===== src/rtl/riscy_pkg.sv =====
// Shared encodings for the riscy32 multi-cycle control path:
// FSM states, opcodes, ALUOp/ALUControl codes, flag indices.
package riscy_pkg;

  typedef enum logic [3:0] {
    ST_FETCH    = 4'd0,
    ST_DECODE   = 4'd1,
    ST_MEMADR   = 4'd2,
    ST_MEMREAD  = 4'd3,
    ST_MEMWB    = 4'd4,
    ST_MEMWRITE = 4'd5,
    ST_EXECR    = 4'd6,
    ST_EXECI    = 4'd7,
    ST_ALUWB    = 4'd8,
    ST_BRANCH   = 4'd9,
    ST_JAL      = 4'd10,
    ST_LUI      = 4'd11
  } state_e;

  localparam logic [6:0] OP_LOAD   = 7'b0000011;
  localparam logic [6:0] OP_STORE  = 7'b0100011;
  localparam logic [6:0] OP_RTYPE  = 7'b0110011;
  localparam logic [6:0] OP_ITYPE  = 7'b0010011;
  localparam logic [6:0] OP_BRANCH = 7'b1100011;
  localparam logic [6:0] OP_JAL    = 7'b1101111;
  localparam logic [6:0] OP_LUI    = 7'b0110111;

  localparam logic [1:0] ALUOP_ADD   = 2'b00;
  localparam logic [1:0] ALUOP_SUB   = 2'b01;
  localparam logic [1:0] ALUOP_FUNCT = 2'b10;

  localparam logic [3:0] ALU_ADD  = 4'h0;
  localparam logic [3:0] ALU_SLL  = 4'h1;
  localparam logic [3:0] ALU_SLT  = 4'h2;
  localparam logic [3:0] ALU_SLTU = 4'h3;
  localparam logic [3:0] ALU_XOR  = 4'h4;
  localparam logic [3:0] ALU_SRL  = 4'h5;
  localparam logic [3:0] ALU_OR   = 4'h6;
  localparam logic [3:0] ALU_AND  = 4'h7;
  localparam logic [3:0] ALU_SUB  = 4'h8;
  localparam logic [3:0] ALU_SRA  = 4'hD;

  localparam int FLAG_N = 3;
  localparam int FLAG_Z = 2;
  localparam int FLAG_C = 1;
  localparam int FLAG_V = 0;

  // Immediate format depends only on the opcode, so it is valid in every state.
  function automatic logic [1:0] imm_src(input logic [6:0] op);
    logic [1:0] imm;
    case (op)
      OP_STORE:          imm = 2'b01;
      OP_LUI:            imm = 2'b10;
      OP_JAL, OP_BRANCH: imm = 2'b11;
      default:           imm = 2'b00;
    endcase
    return imm;
  endfunction

endpackage


===== src/rtl/mc_alu_dec.sv =====
// ALU decoder: maps ALUOp plus funct3/funct7 to the ALUControl encoding.
module mc_alu_dec
  import riscy_pkg::*;
(
  input  logic [1:0] alu_op_i,
  input  logic [2:0] funct3_i,
  input  logic       funct7_i,
  input  logic       op5_i,
  output logic [3:0] alu_control_o
);

  always_comb begin
    alu_control_o = ALU_ADD;
    case (alu_op_i)
      ALUOP_ADD: alu_control_o = ALU_ADD;
      ALUOP_SUB: alu_control_o = ALU_SUB;
      ALUOP_FUNCT: begin
        case (funct3_i)
          // addi has no funct7 field, so only R-type may select SUB
          3'b000:  alu_control_o = (op5_i && funct7_i) ? ALU_SUB : ALU_ADD;
          3'b001:  alu_control_o = ALU_SLL;
          3'b010:  alu_control_o = ALU_SLT;
          3'b011:  alu_control_o = ALU_SLTU;
          3'b100:  alu_control_o = ALU_XOR;
          3'b101:  alu_control_o = funct7_i ? ALU_SRA : ALU_SRL;
          3'b110:  alu_control_o = ALU_OR;
          default: alu_control_o = ALU_AND;
        endcase
      end
      default: alu_control_o = ALU_ADD;
    endcase
  end

endmodule


===== src/rtl/mc_control.sv =====
// Multi-cycle control FSM for riscy32: sequences fetch/decode/execute/mem/writeback.
// Optional feature macro MC_CONTROL_LUI_EN enables the LUI state; otherwise lui is illegal.
module mc_control
  import riscy_pkg::*;
(
  input  logic       clk,
  input  logic       reset,
  input  logic [6:0] op,
  input  logic [2:0] funct3,
  input  logic       funct7,
  input  logic [3:0] flags,
  input  logic       mem_ready,
  output logic       PCWrite,
  output logic       AdrSrc,
  output logic       MemWrite,
  output logic       IRWrite,
  output logic       RegWrite,
  output logic [1:0] ResultSrc,
  output logic [1:0] ALUSrcA,
  output logic [1:0] ALUSrcB,
  output logic [1:0] ImmSrc,
  output logic [3:0] ALUControl,
  output logic       illegal
);

  localparam logic [3:0] S_FETCH    = ST_FETCH;
  localparam logic [3:0] S_DECODE   = ST_DECODE;
  localparam logic [3:0] S_MEMADR   = ST_MEMADR;
  localparam logic [3:0] S_MEMREAD  = ST_MEMREAD;
  localparam logic [3:0] S_MEMWB    = ST_MEMWB;
  localparam logic [3:0] S_MEMWRITE = ST_MEMWRITE;
  localparam logic [3:0] S_EXECR    = ST_EXECR;
  localparam logic [3:0] S_EXECI    = ST_EXECI;
  localparam logic [3:0] S_ALUWB    = ST_ALUWB;
  localparam logic [3:0] S_BRANCH   = ST_BRANCH;
  localparam logic [3:0] S_JAL      = ST_JAL;
`ifdef MC_CONTROL_LUI_EN
  localparam logic [3:0] S_LUI      = ST_LUI;
`endif

  logic [3:0] state_q, state_d;
  logic       pcw_c, adr_c, mw_c, irw_c, rw_c, ill_c;
  logic [1:0] rsrc_c, srca_c, srcb_c, alu_op_c;

  function automatic logic branch_taken(input logic [2:0] f3, input logic [3:0] fl);
    logic t;
    case (f3)
      3'd0:    t = fl[FLAG_Z];
      3'd1:    t = !fl[FLAG_Z];
      3'd4:    t = fl[FLAG_N] ^ fl[FLAG_V];
      3'd5:    t = !(fl[FLAG_N] ^ fl[FLAG_V]);
      3'd6:    t = !fl[FLAG_C];
      3'd7:    t = fl[FLAG_C];
      default: t = 1'b0;
    endcase
    return t;
  endfunction

  always_ff @(posedge clk or posedge reset) begin
    if (reset) state_q <= S_FETCH;
    else       state_q <= state_d;
  end

  always_comb begin
    state_d  = state_q;
    pcw_c    = 1'b0;
    adr_c    = 1'b0;
    mw_c     = 1'b0;
    irw_c    = 1'b0;
    rw_c     = 1'b0;
    ill_c    = 1'b0;
    rsrc_c   = 2'b00;
    srca_c   = 2'b00;
    srcb_c   = 2'b00;
    alu_op_c = ALUOP_ADD;
    case (state_q)
      S_FETCH: begin
        srcb_c = 2'b10;
        rsrc_c = 2'b10;
        irw_c  = mem_ready;
        pcw_c  = mem_ready;
        if (mem_ready) state_d = S_DECODE;
      end
      S_DECODE: begin
        srca_c = 2'b01;
        srcb_c = 2'b01;
        case (op)
          OP_LOAD, OP_STORE: state_d = S_MEMADR;
          OP_RTYPE:          state_d = S_EXECR;
          OP_ITYPE:          state_d = S_EXECI;
          OP_BRANCH:         state_d = S_BRANCH;
          OP_JAL:            state_d = S_JAL;
`ifdef MC_CONTROL_LUI_EN
          OP_LUI:            state_d = S_LUI;
`endif
          default: begin
            ill_c   = 1'b1;
            state_d = S_FETCH;
          end
        endcase
      end
      S_MEMADR: begin
        srca_c  = 2'b10;
        srcb_c  = 2'b01;
        state_d = (op == OP_LOAD) ? S_MEMREAD : S_MEMWRITE;
      end
      S_MEMREAD: begin
        adr_c = 1'b1;
        if (mem_ready) state_d = S_MEMWB;
      end
      S_MEMWB: begin
        rsrc_c  = 2'b01;
        rw_c    = 1'b1;
        state_d = S_FETCH;
      end
      S_MEMWRITE: begin
        adr_c = 1'b1;
        mw_c  = 1'b1;
        if (mem_ready) state_d = S_FETCH;
      end
      S_EXECR: begin
        srca_c   = 2'b10;
        alu_op_c = ALUOP_FUNCT;
        state_d  = S_ALUWB;
      end
      S_EXECI: begin
        srca_c   = 2'b10;
        srcb_c   = 2'b01;
        alu_op_c = ALUOP_FUNCT;
        state_d  = S_ALUWB;
      end
      S_ALUWB: begin
        rw_c    = 1'b1;
        state_d = S_FETCH;
      end
      S_BRANCH: begin
        srca_c   = 2'b10;
        alu_op_c = ALUOP_SUB;
        pcw_c    = branch_taken(funct3, flags);
        state_d  = S_FETCH;
      end
      S_JAL: begin
        srca_c  = 2'b01;
        srcb_c  = 2'b10;
        pcw_c   = 1'b1;
        state_d = S_ALUWB;
      end
`ifdef MC_CONTROL_LUI_EN
      S_LUI: begin
        srca_c  = 2'b11;
        srcb_c  = 2'b01;
        state_d = S_ALUWB;
      end
`endif
      default: state_d = S_FETCH;
    endcase
  end

  mc_alu_dec u_alu_dec (
    .alu_op_i      (alu_op_c),
    .funct3_i      (funct3),
    .funct7_i      (funct7),
    .op5_i         (op[5]),
    .alu_control_o (ALUControl)
  );

  // Strobes are gated by reset so nothing fires while reset is held.
  assign PCWrite   = pcw_c & ~reset;
  assign IRWrite   = irw_c & ~reset;
  assign MemWrite  = mw_c  & ~reset;
  assign RegWrite  = rw_c  & ~reset;
  assign illegal   = ill_c & ~reset;
  assign AdrSrc    = adr_c;
  assign ResultSrc = rsrc_c;
  assign ALUSrcA   = srca_c;
  assign ALUSrcB   = srcb_c;
  assign ImmSrc    = imm_src(op);

endmodule


===== config.mk =====
export PLATFORM = ihp-sg13g2
export DESIGN_NAME = mc_control
export DESIGN_NICKNAME = d
export VERILOG_FILES = /design/src/rtl/riscy_pkg.sv /design/src/rtl/mc_alu_dec.sv /design/src/rtl/mc_control.sv
export SDC_FILE = /design/constraint.sdc
export NUM_CORES = 1
export LEC_CHECK = 0
export ABC_AREA = 1
export BUFFER_PORTS_ARGS = -buffer_cell sg13g2_buf_2
export CAP_MARGIN = 20
export CORE_AREA = 18 18 81 84
export DETAILED_ROUTE_END_ITERATION = 10
export DIE_AREA = 0 0 99 102
export PLACE_DENSITY_LB_ADDON = 0.15
export SYNTH_ARGS = -nofsm -noshare
export SYNTH_HDL_FRONTEND = slang
export SYNTH_SLANG_ARGS = --single-unit

===== constraint.sdc =====
create_clock -name clk -period 1.05 [get_ports clk]
set_clock_uncertainty 0.1 [all_clocks]
set_input_delay 0.0525 -clock clk [delete_from_list [all_inputs] [get_ports clk]]
set_output_delay 0.0525 -clock clk [all_outputs]
set_load 0.01 [all_outputs]

### Word-level counts from Yosys, hierarchy flattened

Index checks and enable logic that the tools add are counted.

| word-level totals | value |
|---|---|
| register bits after elaboration | 4 |
| input port bits | 18 |
| output and inout bits | 18 |
| word-level logic and storage cells | 78 |

| cells by class | value |
|---|---|
| equality and inequality tests | 29 |
| muxes and demuxes | 23 |
| bitwise gates (word level) | 7 |
| reductions and logical operators | 18 |

Operators by type and width:

| operator | count |
|---|---|
| $pmux W4 S7 | 1 |
| $pmux W4 S6 | 1 |
| $eq A7 B6 Y1 const B | 3 |
| $mux W4 | 5 |
| $pmux W4 S5 | 1 |
| $eq A4 B3 Y1 const B | 4 |
| $pmux W2 S2 | 4 |
| $eq A7 B7 Y1 const B | 2 |
| $reduce_or A2 Y1 | 7 |
| $eq A3 B3 Y1 const B | 4 |
| $eq A4 B4 Y1 const B | 3 |
| $eq A4 B2 Y1 const B | 2 |
| $pmux W4 S2 | 1 |
| $eq A7 B2 Y1 const B | 1 |
| $eq A7 B5 Y1 const B | 1 |
| $eq A3 B2 Y1 const B | 2 |
| $mux W1 | 6 |
| $ne A2 B2 Y1 const B | 3 |
| $pmux W1 S6 | 1 |
| $pmux W2 S3 | 1 |
| $reduce_or A3 Y1 | 2 |
| $reduce_or A6 Y1 | 1 |
| $and A1 B1 Y1 | 5 |
| $eq A4 B1 Y1 const B | 1 |
| other kinds (13) | 15 |

### Logic depth before layout (Yosys ltp)

Gate-level depths: netlist (run 1).

| depth | value |
|---|---|
| depth after elaboration | 5 |
| gate-level depth with buffers | 8 |
| gate-level depth less buffers | 8 |

### Hierarchy

Synthesis (run 1) repeated with hierarchy kept, for this count alone.

| second synthesis, totals | value |
|---|---|
| cells, all modules | 118 |
| area, all modules | 1,117.7 µm² |

By module, submodules not included:

| module | times used | cells each | area an instance (µm²) | sequential area each (µm²) |
|---|---|---|---|---|
| mc_control | 1 | 103 | 988.8 | 196.0 |
| mc_alu_dec | 1 | 15 | 128.8 | 0.0 |

### Worst setup path after synthesis (run 1)

Ideal clock, no wire load.

| timing | value |
|---|---|
| path kind | register to register |
| from | register state_q[2] |
| to | register state_q[0] |
| setup time | 0.118 ns |
| arrival time | 0.712 ns |
| data required time | 0.832 ns |
| path slack | 0.120 ns |
| cell stages (with the launch flop) | 9 |
| path buffers | 0 |
| clock period less this slack | 0.930 ns |
| path through | dfrbpq_1 -> inv_4 -> nor2_1 -> nand2_2 -> nand3_1 -> nand2_2 -> inv_2 -> nand2_1 -> nor2b_2 |

| on the way | value |
|---|---|
| longest elaborated chain between the ends | 3 |
| elaborated cells between the ends (all ways) | 14 |
| classes of those cells | eq/ne (10); mux (1); reduce/logical (3) |

RTL lines:

| item | RTL line | text |
|---|---|---|
| start, declared | mc_control.sv:41 | `logic [3:0] state_q, state_d;` |
| start signal, assigned | mc_control.sv:61 | `else state_q <= state_d;` |
| $eq A4 B4 Y1 (tied with other cells) | mc_control.sv:76 | `case (state_q)` |
| $reduce_or A3 Y1 (no source line) or $ne A2 B2 Y1 (tied branches) | -- |  |
| $pmux W4 S6 or $reduce_and A3 Y1 (tied branches) | -- |  |

Several ways; a longest one is shown, not always the timed one.
A chain may end at the register's enable or synchronous reset.

### Worst setup path in the final report (run 1)

| timing | value |
|---|---|
| from | register state_q[2] |
| to | output port PCWrite |

| on the way | value |
|---|---|
| longest elaborated chain between the ends | 3 |
| elaborated cells between the ends (all ways) | 5 |
| classes of those cells | eq/ne (2); mux (1); bitwise (1); reduce/logical (1) |

RTL lines:

| item | RTL line | text |
|---|---|---|
| $eq A4 B4 Y1 or $logic_not A4 Y1 (tied branches) | mc_control.sv:76 |  |
| $pmux W1 S3 * | mc_control.sv:76 |  |
| $and A1 B1 Y1 * | mc_control.sv:168 | `assign PCWrite = pcw_c & ~reset;` |
| end, declared | mc_control.sv:13 | `output logic PCWrite,` |

Every way passes the cells marked *; elsewhere a longest branch is shown, timed or not.

==> flow_summary.yaml, run 1 <==
sta:
  clock.fmax_mhz: 982
  post-route-period-util: 0.969
  max_slew.worst_pin.slew_ns: 0.188
  max_slew_margin: 0.925
  post-route-min-period_ns: 1.02
  setup_viol: 0
  setup_ws_ns: 0.0321
  final_max_slew_viol_count: 0
  rsz0062_at_grt: "true"
  drv_fanout: 0
  hold_viol_final: 0
clock_tree:
  clk_pin_slew_ns: 0.03
  cts.sinks: 4
  cts.path.max_buffers: 2
  worstSkewPairLatency_ns: 0.14
  cts_hold_buffers: 0
  cts_tree: "built"
  htreeDepth: 1
  numCtsBuffers: 3
  clock-root-buffer: "buf_2"
global_route:
  antenna_found_initial: 0
  grt_start_max_net_pins: 7
  grt_use_total: 0.0421
  grt_overflow: 0
  grt_pass1_wl_um: 4750
  grt_pass1_vias: 831
place:
  dp_hpwl_um: 2550
  dp.cells: 155
  placement.io_buffers: 35
  place.gp.congestion: 0.532
  place_ws_ns: 0.0672
power:
  p_comb_frac: 0.654
  swShare: 0.414
  power.density_nw_per_um2: 717
  vdd_drop_max_mv: 6.79
  power.internal_uw: 691
  power.total_mw: 1.18
  seq_power_share: 0.264
  p_leak_nw: 154
  p_sw_uw: 488
  clockPowerShare: 0.083
setup_path:
  worst_setup_path_start_kind: "register"
  required_ns: 0.90
  r2r-end: "state_q[2]"
  worst_path_max_delay_cell: "dfrbpq_2"
  regToRegStartpoint: "state_q[3]"
  crit_fanout: 3
  setup.worst_path.class: "register to primary output"
  r2r_slack_ns: 0.04
  crit_chain: "nor2_2, buf_2, nand2_2, inv_2, a21oi_2, a21oi_2, buf_2"
  crit_buf_inv: 3
  r2r_cells: 9
  critPathArrivalTime_ns: 0.87
  max_stage_delay_ns: 0.20
  end_kind: "primary output"
  cp-startpoint: "state_q[2]"
  cpLargestDelayFamily: "buffers and inverters"
die:
  die_w_um: 99
  tap-cell-count: 0
  die_y_um: 102
  rows: 17
  num_io_pins: 36
  start_util: 0.276
  coreArea_um2: 4010
  die-area_um2: 10100
cells_and_area:
  layout.cells.non_filler: 167
  drive_gt1_frac: 0.461
  diodes: 0
  largest_register_ffs: 4
  fin_util: 0.410
  reg.largest.list: "state_q (4)"
  syn_to_final_growth_pct: 48.9
  fillers: 277
  nNetsFinal: 187
  largest-register: "state_q"
route:
  num_vias: 812
  drt_wl_total_um: 3090
  initialDrtViolationCount: 56
  vias_per_cell: 4.86
  drt_pass1_iterations: 3
  routedWlPerCell_um: 18.5
  drt_drc_violations_left: 0
  ant_nets: 0
yosys:
  yosysSeqAreaShare: 0.177
  avgSynthCellArea_um2: 9.53
  synth_nets: 134
  synth_warnings: 1
  synth_cell_types: 21
  syn_area_um2: 1100
  syn_inst: 116
  synth_seq_cells: 4
worst_hold_path:
  hold_end: "state_q[0]"
  hold_path.startpoint: "op[6]"
  holdPathStages: 5
  min_path_type: "input pin to register"
run:
  max_cap_viol_count: 0
run_status:
  outcome: "complete, no violations"
-- per-stage QoR --
stage	cell area [um2]	hold WS, ns	setup TNS (ns)
finish	1650	0.121	0
global route	1650	0.149	-0.295
CTS	1520	0.139	0
detailed placement	1450	0.204	0
global placement	1450	0.204	0
floorplan	1100	0.0403	0
-- worst min-delay path: stages --
cell	delay, ns
buf_2	0.06
nand3_1	0.06
nor2_1	0.05
nor2_2	0.06
nor2b_2	0.03
-- cell usage in the layout (no fill, tap or decap), types with 3 or more instances in the layout --
master / synthesis / layout
nor2_2: 2 / 6
buf_1: 0 / 8
nand2_2: 5 / 10
dfrbpq_2: 0 / 4
nor2b_2: 1 / 3
nand3_1: 13 / 13
inv_2: 1 / 4
nand2_1: 29 / 24
buf_2: 0 / 42
nor3_2: 1 / 3
inv_1: 17 / 14
nor2b_1: 5 / 3
nor2_1: 19 / 15
-- layout make-up --
cell class | instances | area, um2 | area share
Sequential cell | 4 | 203 | 0.123
Timing Repair Buffer | 48 | 435 | 0.265
Clock buffer | 3 | 27.2 | 0.0165
Multi-Input combinational cell | 92 | 853 | 0.518
Inverter | 20 | 127 | 0.0772
-- how the worst max path moves through the flow --
stage	to	slack, ns	depth (start not counted)
2_1_floorplan	state_q[0]	0.12	8
3_3_place_gp	state_q[0]	0.07	8
3_5_place_dp	ALUControl[1]	0.07	7
4_1_cts	PCWrite	0.001	7
5_1_grt	RegWrite	-0.05	7
6_report	PCWrite	0.03	7
-- kinds of logic after synthesis --
kind of cell | count (synthesis) | synth area share
AOI/OAI and AO/OA | 7 | 0.0608
xor gates and xnor gates | 2 | 0.0263
buffers and inverters | 20 | 0.110
DFF | 4 | 0.177
and+or+nand+nor | 83 | 0.626
-- timing repair --
| action | in CTS | in global routing |
|---|---|---|
| pin swaps | 2 | 8 |
| resized for setup | 8 | 19 |
| endpoints found under the setup margin | 9 | 13 |
| cloned | 0 | 0 |
| setup buffers | 2 | 7 |
-- power by group through the flow --
stage          registers (mW)  clock network (mW)  logic, mW
2_1_floorplan           0.295                   0      0.364
3_3_place_gp            0.301                   0      0.610
3_5_place_dp            0.302                   0      0.605
4_1_cts                 0.310              0.0995      0.635
5_1_grt                 0.316               0.108      0.843
6_report                0.311              0.0977      0.771
-- Yosys cell counts, drive strengths merged --
cell type	number	area [um2]
dfrbpq	4	196
xor2	1	14.5
nor3	5	52.6
nand3	13	118
a21oi	4	36.3
xnor2	1	14.5
nand2	34	265
nand2b	2	18.1
nand4	1	10.9
and2	1	9.07
nor2	21	160
a21o	1	12.7
inv	20	122
nor2b	6	58.1
o21ai	2	18.1
-- per-layer routing --
metal	wire, um	global-route usage
Metal5	0	0
Metal4	10	0
Metal3	1160	0.0639
Metal2	1920	0.109
No activity file was read; power rests on OpenSTA's default activity.
==> run 2: changes to the inputs <==
- SETUP_SLACK_MARGIN: not set -> 0.05
- clock period: 1.05 -> 1.3 ns (I/O delays scaled with it)
==> flow_summary.yaml, run 2 (same netlist as run 1, synthesis figures left out) <==
setup_path:
  crit_fanout: 5
  setup.worst_path.class: "register to primary output"
  required_ns: 1.13
  r2r_slack_ns: 0.30
  r2r-end: "state_q[0]"
  end_kind: "primary output"
  worst_setup_path_start_kind: "register"
  crit_path_end: "ALUControl[0]"
  r2r_cells: 8
  regToRegStartpoint: "state_q[0]"
  cp-startpoint: "state_q[2]"
  critPathArrivalTime_ns: 0.91
route:
  wl_metal2_um: 1790
  drt_drc_violations_left: 0
  ant_nets: 0
  num_vias: 750
  routedWlPerCell_um: 18.4
  metal4_length_um: 7
  vias_per_cell: 4.84
  drt_wl_total_um: 2860
  initialDrtViolationCount: 49
  dr_wl_metal3_um: 1060
  drt_pass1_iterations: 4
cells_and_area:
  layout.cells.non_filler: 155
  reg.largest.list: "state_q (4)"
  drive_gt1_frac: 0.335
  syn_to_final_growth_pct: 32.3
  largest_register_ffs: 4
  nNetsFinal: 175
  diodes: 0
  layout_commonest_cell: "buf_2"
  largest-register: "state_q"
  layout_common_cells: "buf_2, nand2_1, nor2_1"
global_route:
  grt_pass1_wl_um: 4810
  antenna_found_initial: 0
  grt_pass1_vias: 804
  grt_start_max_net_pins: 7
  grt_overflow: 0
  grt_use_total: 0.0433
run_status:
  outcome: "complete, no violations"
power:
  power.internal_uw: 459
  seq_power_share: 0.311
  vdd_drop_max_mv: 6.80
  p_sw_uw: 324
  swShare: 0.414
  p_leak_nw: 161
  power.total_uw: 783
  clockPowerShare: 0.098
  power.density_nw_per_um2: 536
  p_comb_frac: 0.591
run:
  max_cap_viol_count: 0
die:
  die-area_um2: 10100
  rows: 17
  tap-cell-count: 0
  die_w_um: 99
  start_util: 0.276
  num_io_pins: 36
  die_y_um: 102
  coreArea_um2: 4010
clock_tree:
  cts.sinks: 4
  htreeDepth: 1
  cts.path.max_buffers: 2
  cts_tree: "built"
  clk_pin_slew_ns: 0.03
  cts_hold_buffers: 0
  clock-root-buffer: "buf_2"
  worstSkewPairLatency_ns: 0.14
  numCtsBuffers: 3
sta:
  max_slew.worst_pin.slew_ns: 0.171
  final_max_slew_viol_count: 0
  drv_fanout: 0
  tns_ns: 0
  max_slew_margin: 0.932
  clock.fmax_mhz: 932
  whs_ns: 0.141
  rsz0062_at_grt: "false"
  hold_viol_final: 0
  post-route-period-util: 0.825
  post-route-min-period_ns: 1.07
  setup_ws_ns: 0.227
  setup_viol: 0
place:
  place_ws_ns: 0.260
  place.gp.congestion: 0.526
  dp_hpwl_um: 2550
  dp.cells: 152
  placement.io_buffers: 35
worst_hold_path:
  hold_path.startpoint: "op[5]"
  min_path_type: "input pin to register"
==> run 2: power groups by stage <==
stage,clock (mW),combinational [mW],sequential [mW]
detailed placement,0,0.467,0.243
CTS,0.0784,0.469,0.242
global placement,0,0.471,0.241
global route,0.0878,0.523,0.248
floorplan,0,0.294,0.238
finish,0.0767,0.463,0.244
==> run 2: critical path: stages (launching register included) <==
cell	delay, ns
dfrbpq_2	0.21
inv_4	0.03
nor2_2	0.08
inv_1	0.07
nor2_1	0.09
inv_1	0.10
nor2_1	0.08
buf_2	0.10
==> run 2: worst min path at each step <==
stage | to | slack [ns] | cells after the start
floorplan | PCWrite | 0.07 | 1
global placement | PCWrite | 0.23 | 3
detailed placement | PCWrite | 0.23 | 3
CTS | state_q[1] | 0.14 | 5
global route | state_q[1] | 0.15 | 5
finish | state_q[1] | 0.14 | 5
==> run 2: through the flow <==
stage                     cell area (um2)  utilization
after global routing                 1460        0.365
after floorplan                      1100            -
after global placement               1430        0.357
final                                1460        0.365
after CTS                            1460        0.363
after detailed placement             1430        0.357
==> run 2: cell type report <==
type | count | area (um2)
Inverter | 20 | 122
Multi-Input combinational cell | 92 | 791
Fill cell | 294 | 2550
Timing Repair Buffer | 36 | 325
Clock buffer | 3 | 27.2
Sequential cell | 4 | 198
==> run 2: timing repair <==
item,in CTS,in global routing
endpoints found under the setup margin,0,5
setup buffers,0,0
resized for setup,0,2
==> run 2: routing by layer <==
metal   global-route usage  up-vias  part of all wire
Metal5                   0        -                 0
Metal4                   0        0            0.0025
Metal3              0.0580        2              0.37
Metal2               0.122      307              0.63
Metal1                   -      441                 -
==> run 3: changes to the inputs <==
- clock period: 1.3 -> 1.1 ns (I/O delays scaled with it)
==> flow_summary.yaml, run 3 (same netlist as run 1, synthesis figures left out) <==
global_route:
  grt_use_total: 0.0433
  grt_pass1_wl_um: 4900
  grt_overflow: 0
  grt_start_max_net_pins: 7
  grt_pass1_vias: 847
  antenna_found_initial: 0
cells_and_area:
  largest-register: "state_q"
  largest_register_ffs: 4
  reg.largest.list: "state_q (4)"
  drive_gt1_frac: 0.429
  layout.cells.non_filler: 170
  layout_common_cells: "buf_2, nand2_1, nor2_1"
  layout_commonest_cell: "buf_2"
  syn_to_final_growth_pct: 49.9
  nNetsFinal: 190
  diodes: 0
power:
  power.internal_uw: 667
  p_leak_nw: 153
  swShare: 0.406
  power.density_nw_per_um2: 678
  p_sw_uw: 456
  p_comb_frac: 0.658
  seq_power_share: 0.264
  vdd_drop_max_mv: 4.54
  clockPowerShare: 0.078
clock_tree:
  clock-root-buffer: "buf_2"
  numCtsBuffers: 3
  cts_tree: "built"
  worstSkewPairLatency_ns: 0.13
  cts_hold_buffers: 0
  cts.path.max_buffers: 2
  htreeDepth: 1
  clk_pin_slew_ns: 0.03
  cts.sinks: 4
setup_path:
  worst_setup_path_start_kind: "register"
  max_stage_delay_ns: 0.21
  cp_num_cells: 8
  end_kind: "register"
  regToRegStartpoint: "state_q[2]"
  crit_fanout: 4
  critPathArrivalTime_ns: 0.94
  crit_chain: "nor2_2, buf_2, nand2_2, nand3_1, nand2_2, inv_4, nand2_1, nor2b_2"
  cpMostUsedCell: "nand2_2"
  r2r_slack_ns: 0.08
  cpLargestDelayFamily: "simple AND/OR/NAND/NOR gates"
  crit_buf_inv: 2
  r2r-end: "state_q[0]"
  worst_path_max_delay_cell: "dfrbpq_2"
  r2r_cells: 8
  required_ns: 1.02
  setup.worst_path.class: "register to register"
worst_hold_path:
  min_path_type: "input pin to register"
  hold_path.startpoint: "op[6]"
  hold_end: "state_q[0]"
  holdPathStages: 5
die:
  num_io_pins: 36
  die_y_um: 102
  rows: 17
  die_w_um: 99
  die-area_um2: 10100
  coreArea_um2: 4010
  tap-cell-count: 0
  start_util: 0.276
place:
  dp.cells: 153
  place.gp.congestion: 0.540
  placement.io_buffers: 35
  dp_hpwl_um: 2590
sta:
  post-route-period-util: 0.929
  clock.fmax_mhz: 979
  final_max_slew_viol_count: 0
  max_slew.worst_pin.slew_ns: 0.187
  tns_ns: 0
  hold_viol_final: 0
  max_slew_margin: 0.925
  setup_viol: 0
  drv_fanout: 0
  post-route-min-period_ns: 1.02
  rsz0062_at_grt: "true"
run_status:
  outcome: "complete, no violations"
route:
  vias_per_cell: 4.89
  wl_metal2_um: 1940
  drt_wl_total_um: 3140
  metal4_length_um: 51
  drt_pass1_iterations: 4
  initialDrtViolationCount: 39
  ant_nets: 0
  num_vias: 831
  drt_drc_violations_left: 0
  dr_wl_metal3_um: 1140
  routedWlPerCell_um: 18.5
run:
  max_cap_viol_count: 0
run 3: worst max path at each step:
| stage | slack [ns] | end | startpoint |
|---|---|---|---|
| floorplan | 0.17 | state_q[0] | state_q[2] |
| global placement | 0.08 | ALUControl[1] | state_q[2] |
| detailed placement | 0.05 | ALUControl[2] | state_q[2] |
| CTS | 0.03 | PCWrite | state_q[1] |
| global route | 0.004 | PCWrite | state_q[3] |
| finish | 0.08 | state_q[0] | state_q[2] |
run 3: worst min-delay path: cells and delay by family:
kind | cells | cell delay (ns)
simple gates | 4 | 0.23
buf+inv | 1 | 0.07
run 3: final cells by class:
class | instances | area (um2)
Sequential cell | 4 | 203
Inverter | 20 | 131
Multi-Input combinational cell | 92 | 842
Clock buffer | 3 | 27.2
Timing Repair Buffer | 51 | 454
Fill cell | 283 | 2350
run 3: repair_timing:
action / CTS / global route
resized for setup: 7 / 19
hold endpoints to repair: 0 / 0
pin swaps: 2 / 14
setup endpoints to repair: 11 / 11
setup buffers: 3 / 11
run 3: power by group through the flow:
stage                     Sequential [mW]  Combinational, mW  Clock, mW
after global routing                0.301              0.811      0.101
final                               0.297              0.739     0.0874
after floorplan                     0.281              0.348          0
after CTS                           0.295              0.602     0.0911
after detailed placement            0.288              0.566          0
after global placement              0.286              0.569          0
run 3: stage by stage:
step | hold WS (ns) | worst slack (ns) | area (um2) | power [mW] | utilization
final | 0.147 | 0.0782 | 1660 | 1.12 | 0.413
after global routing | 0.140 | 0.00364 | 1660 | 1.21 | 0.413
after CTS | 0.140 | 0.0297 | 1500 | 0.988 | 0.375
after detailed placement | 0.210 | 0.0455 | 1440 | 0.854 | 0.358
after global placement | 0.208 | 0.0772 | 1440 | 0.855 | 0.358
after floorplan | 0.0453 | 0.170 | 1100 | 0.629 | -
run 3: layer usage:
metal	part of all wire	track usage	vias up
Metal1	-	-	469
Metal2	0.62	0.117	350
Metal3	0.36	0.0617	12
Metal4	0.016	0	0
Metal5	0	0	-
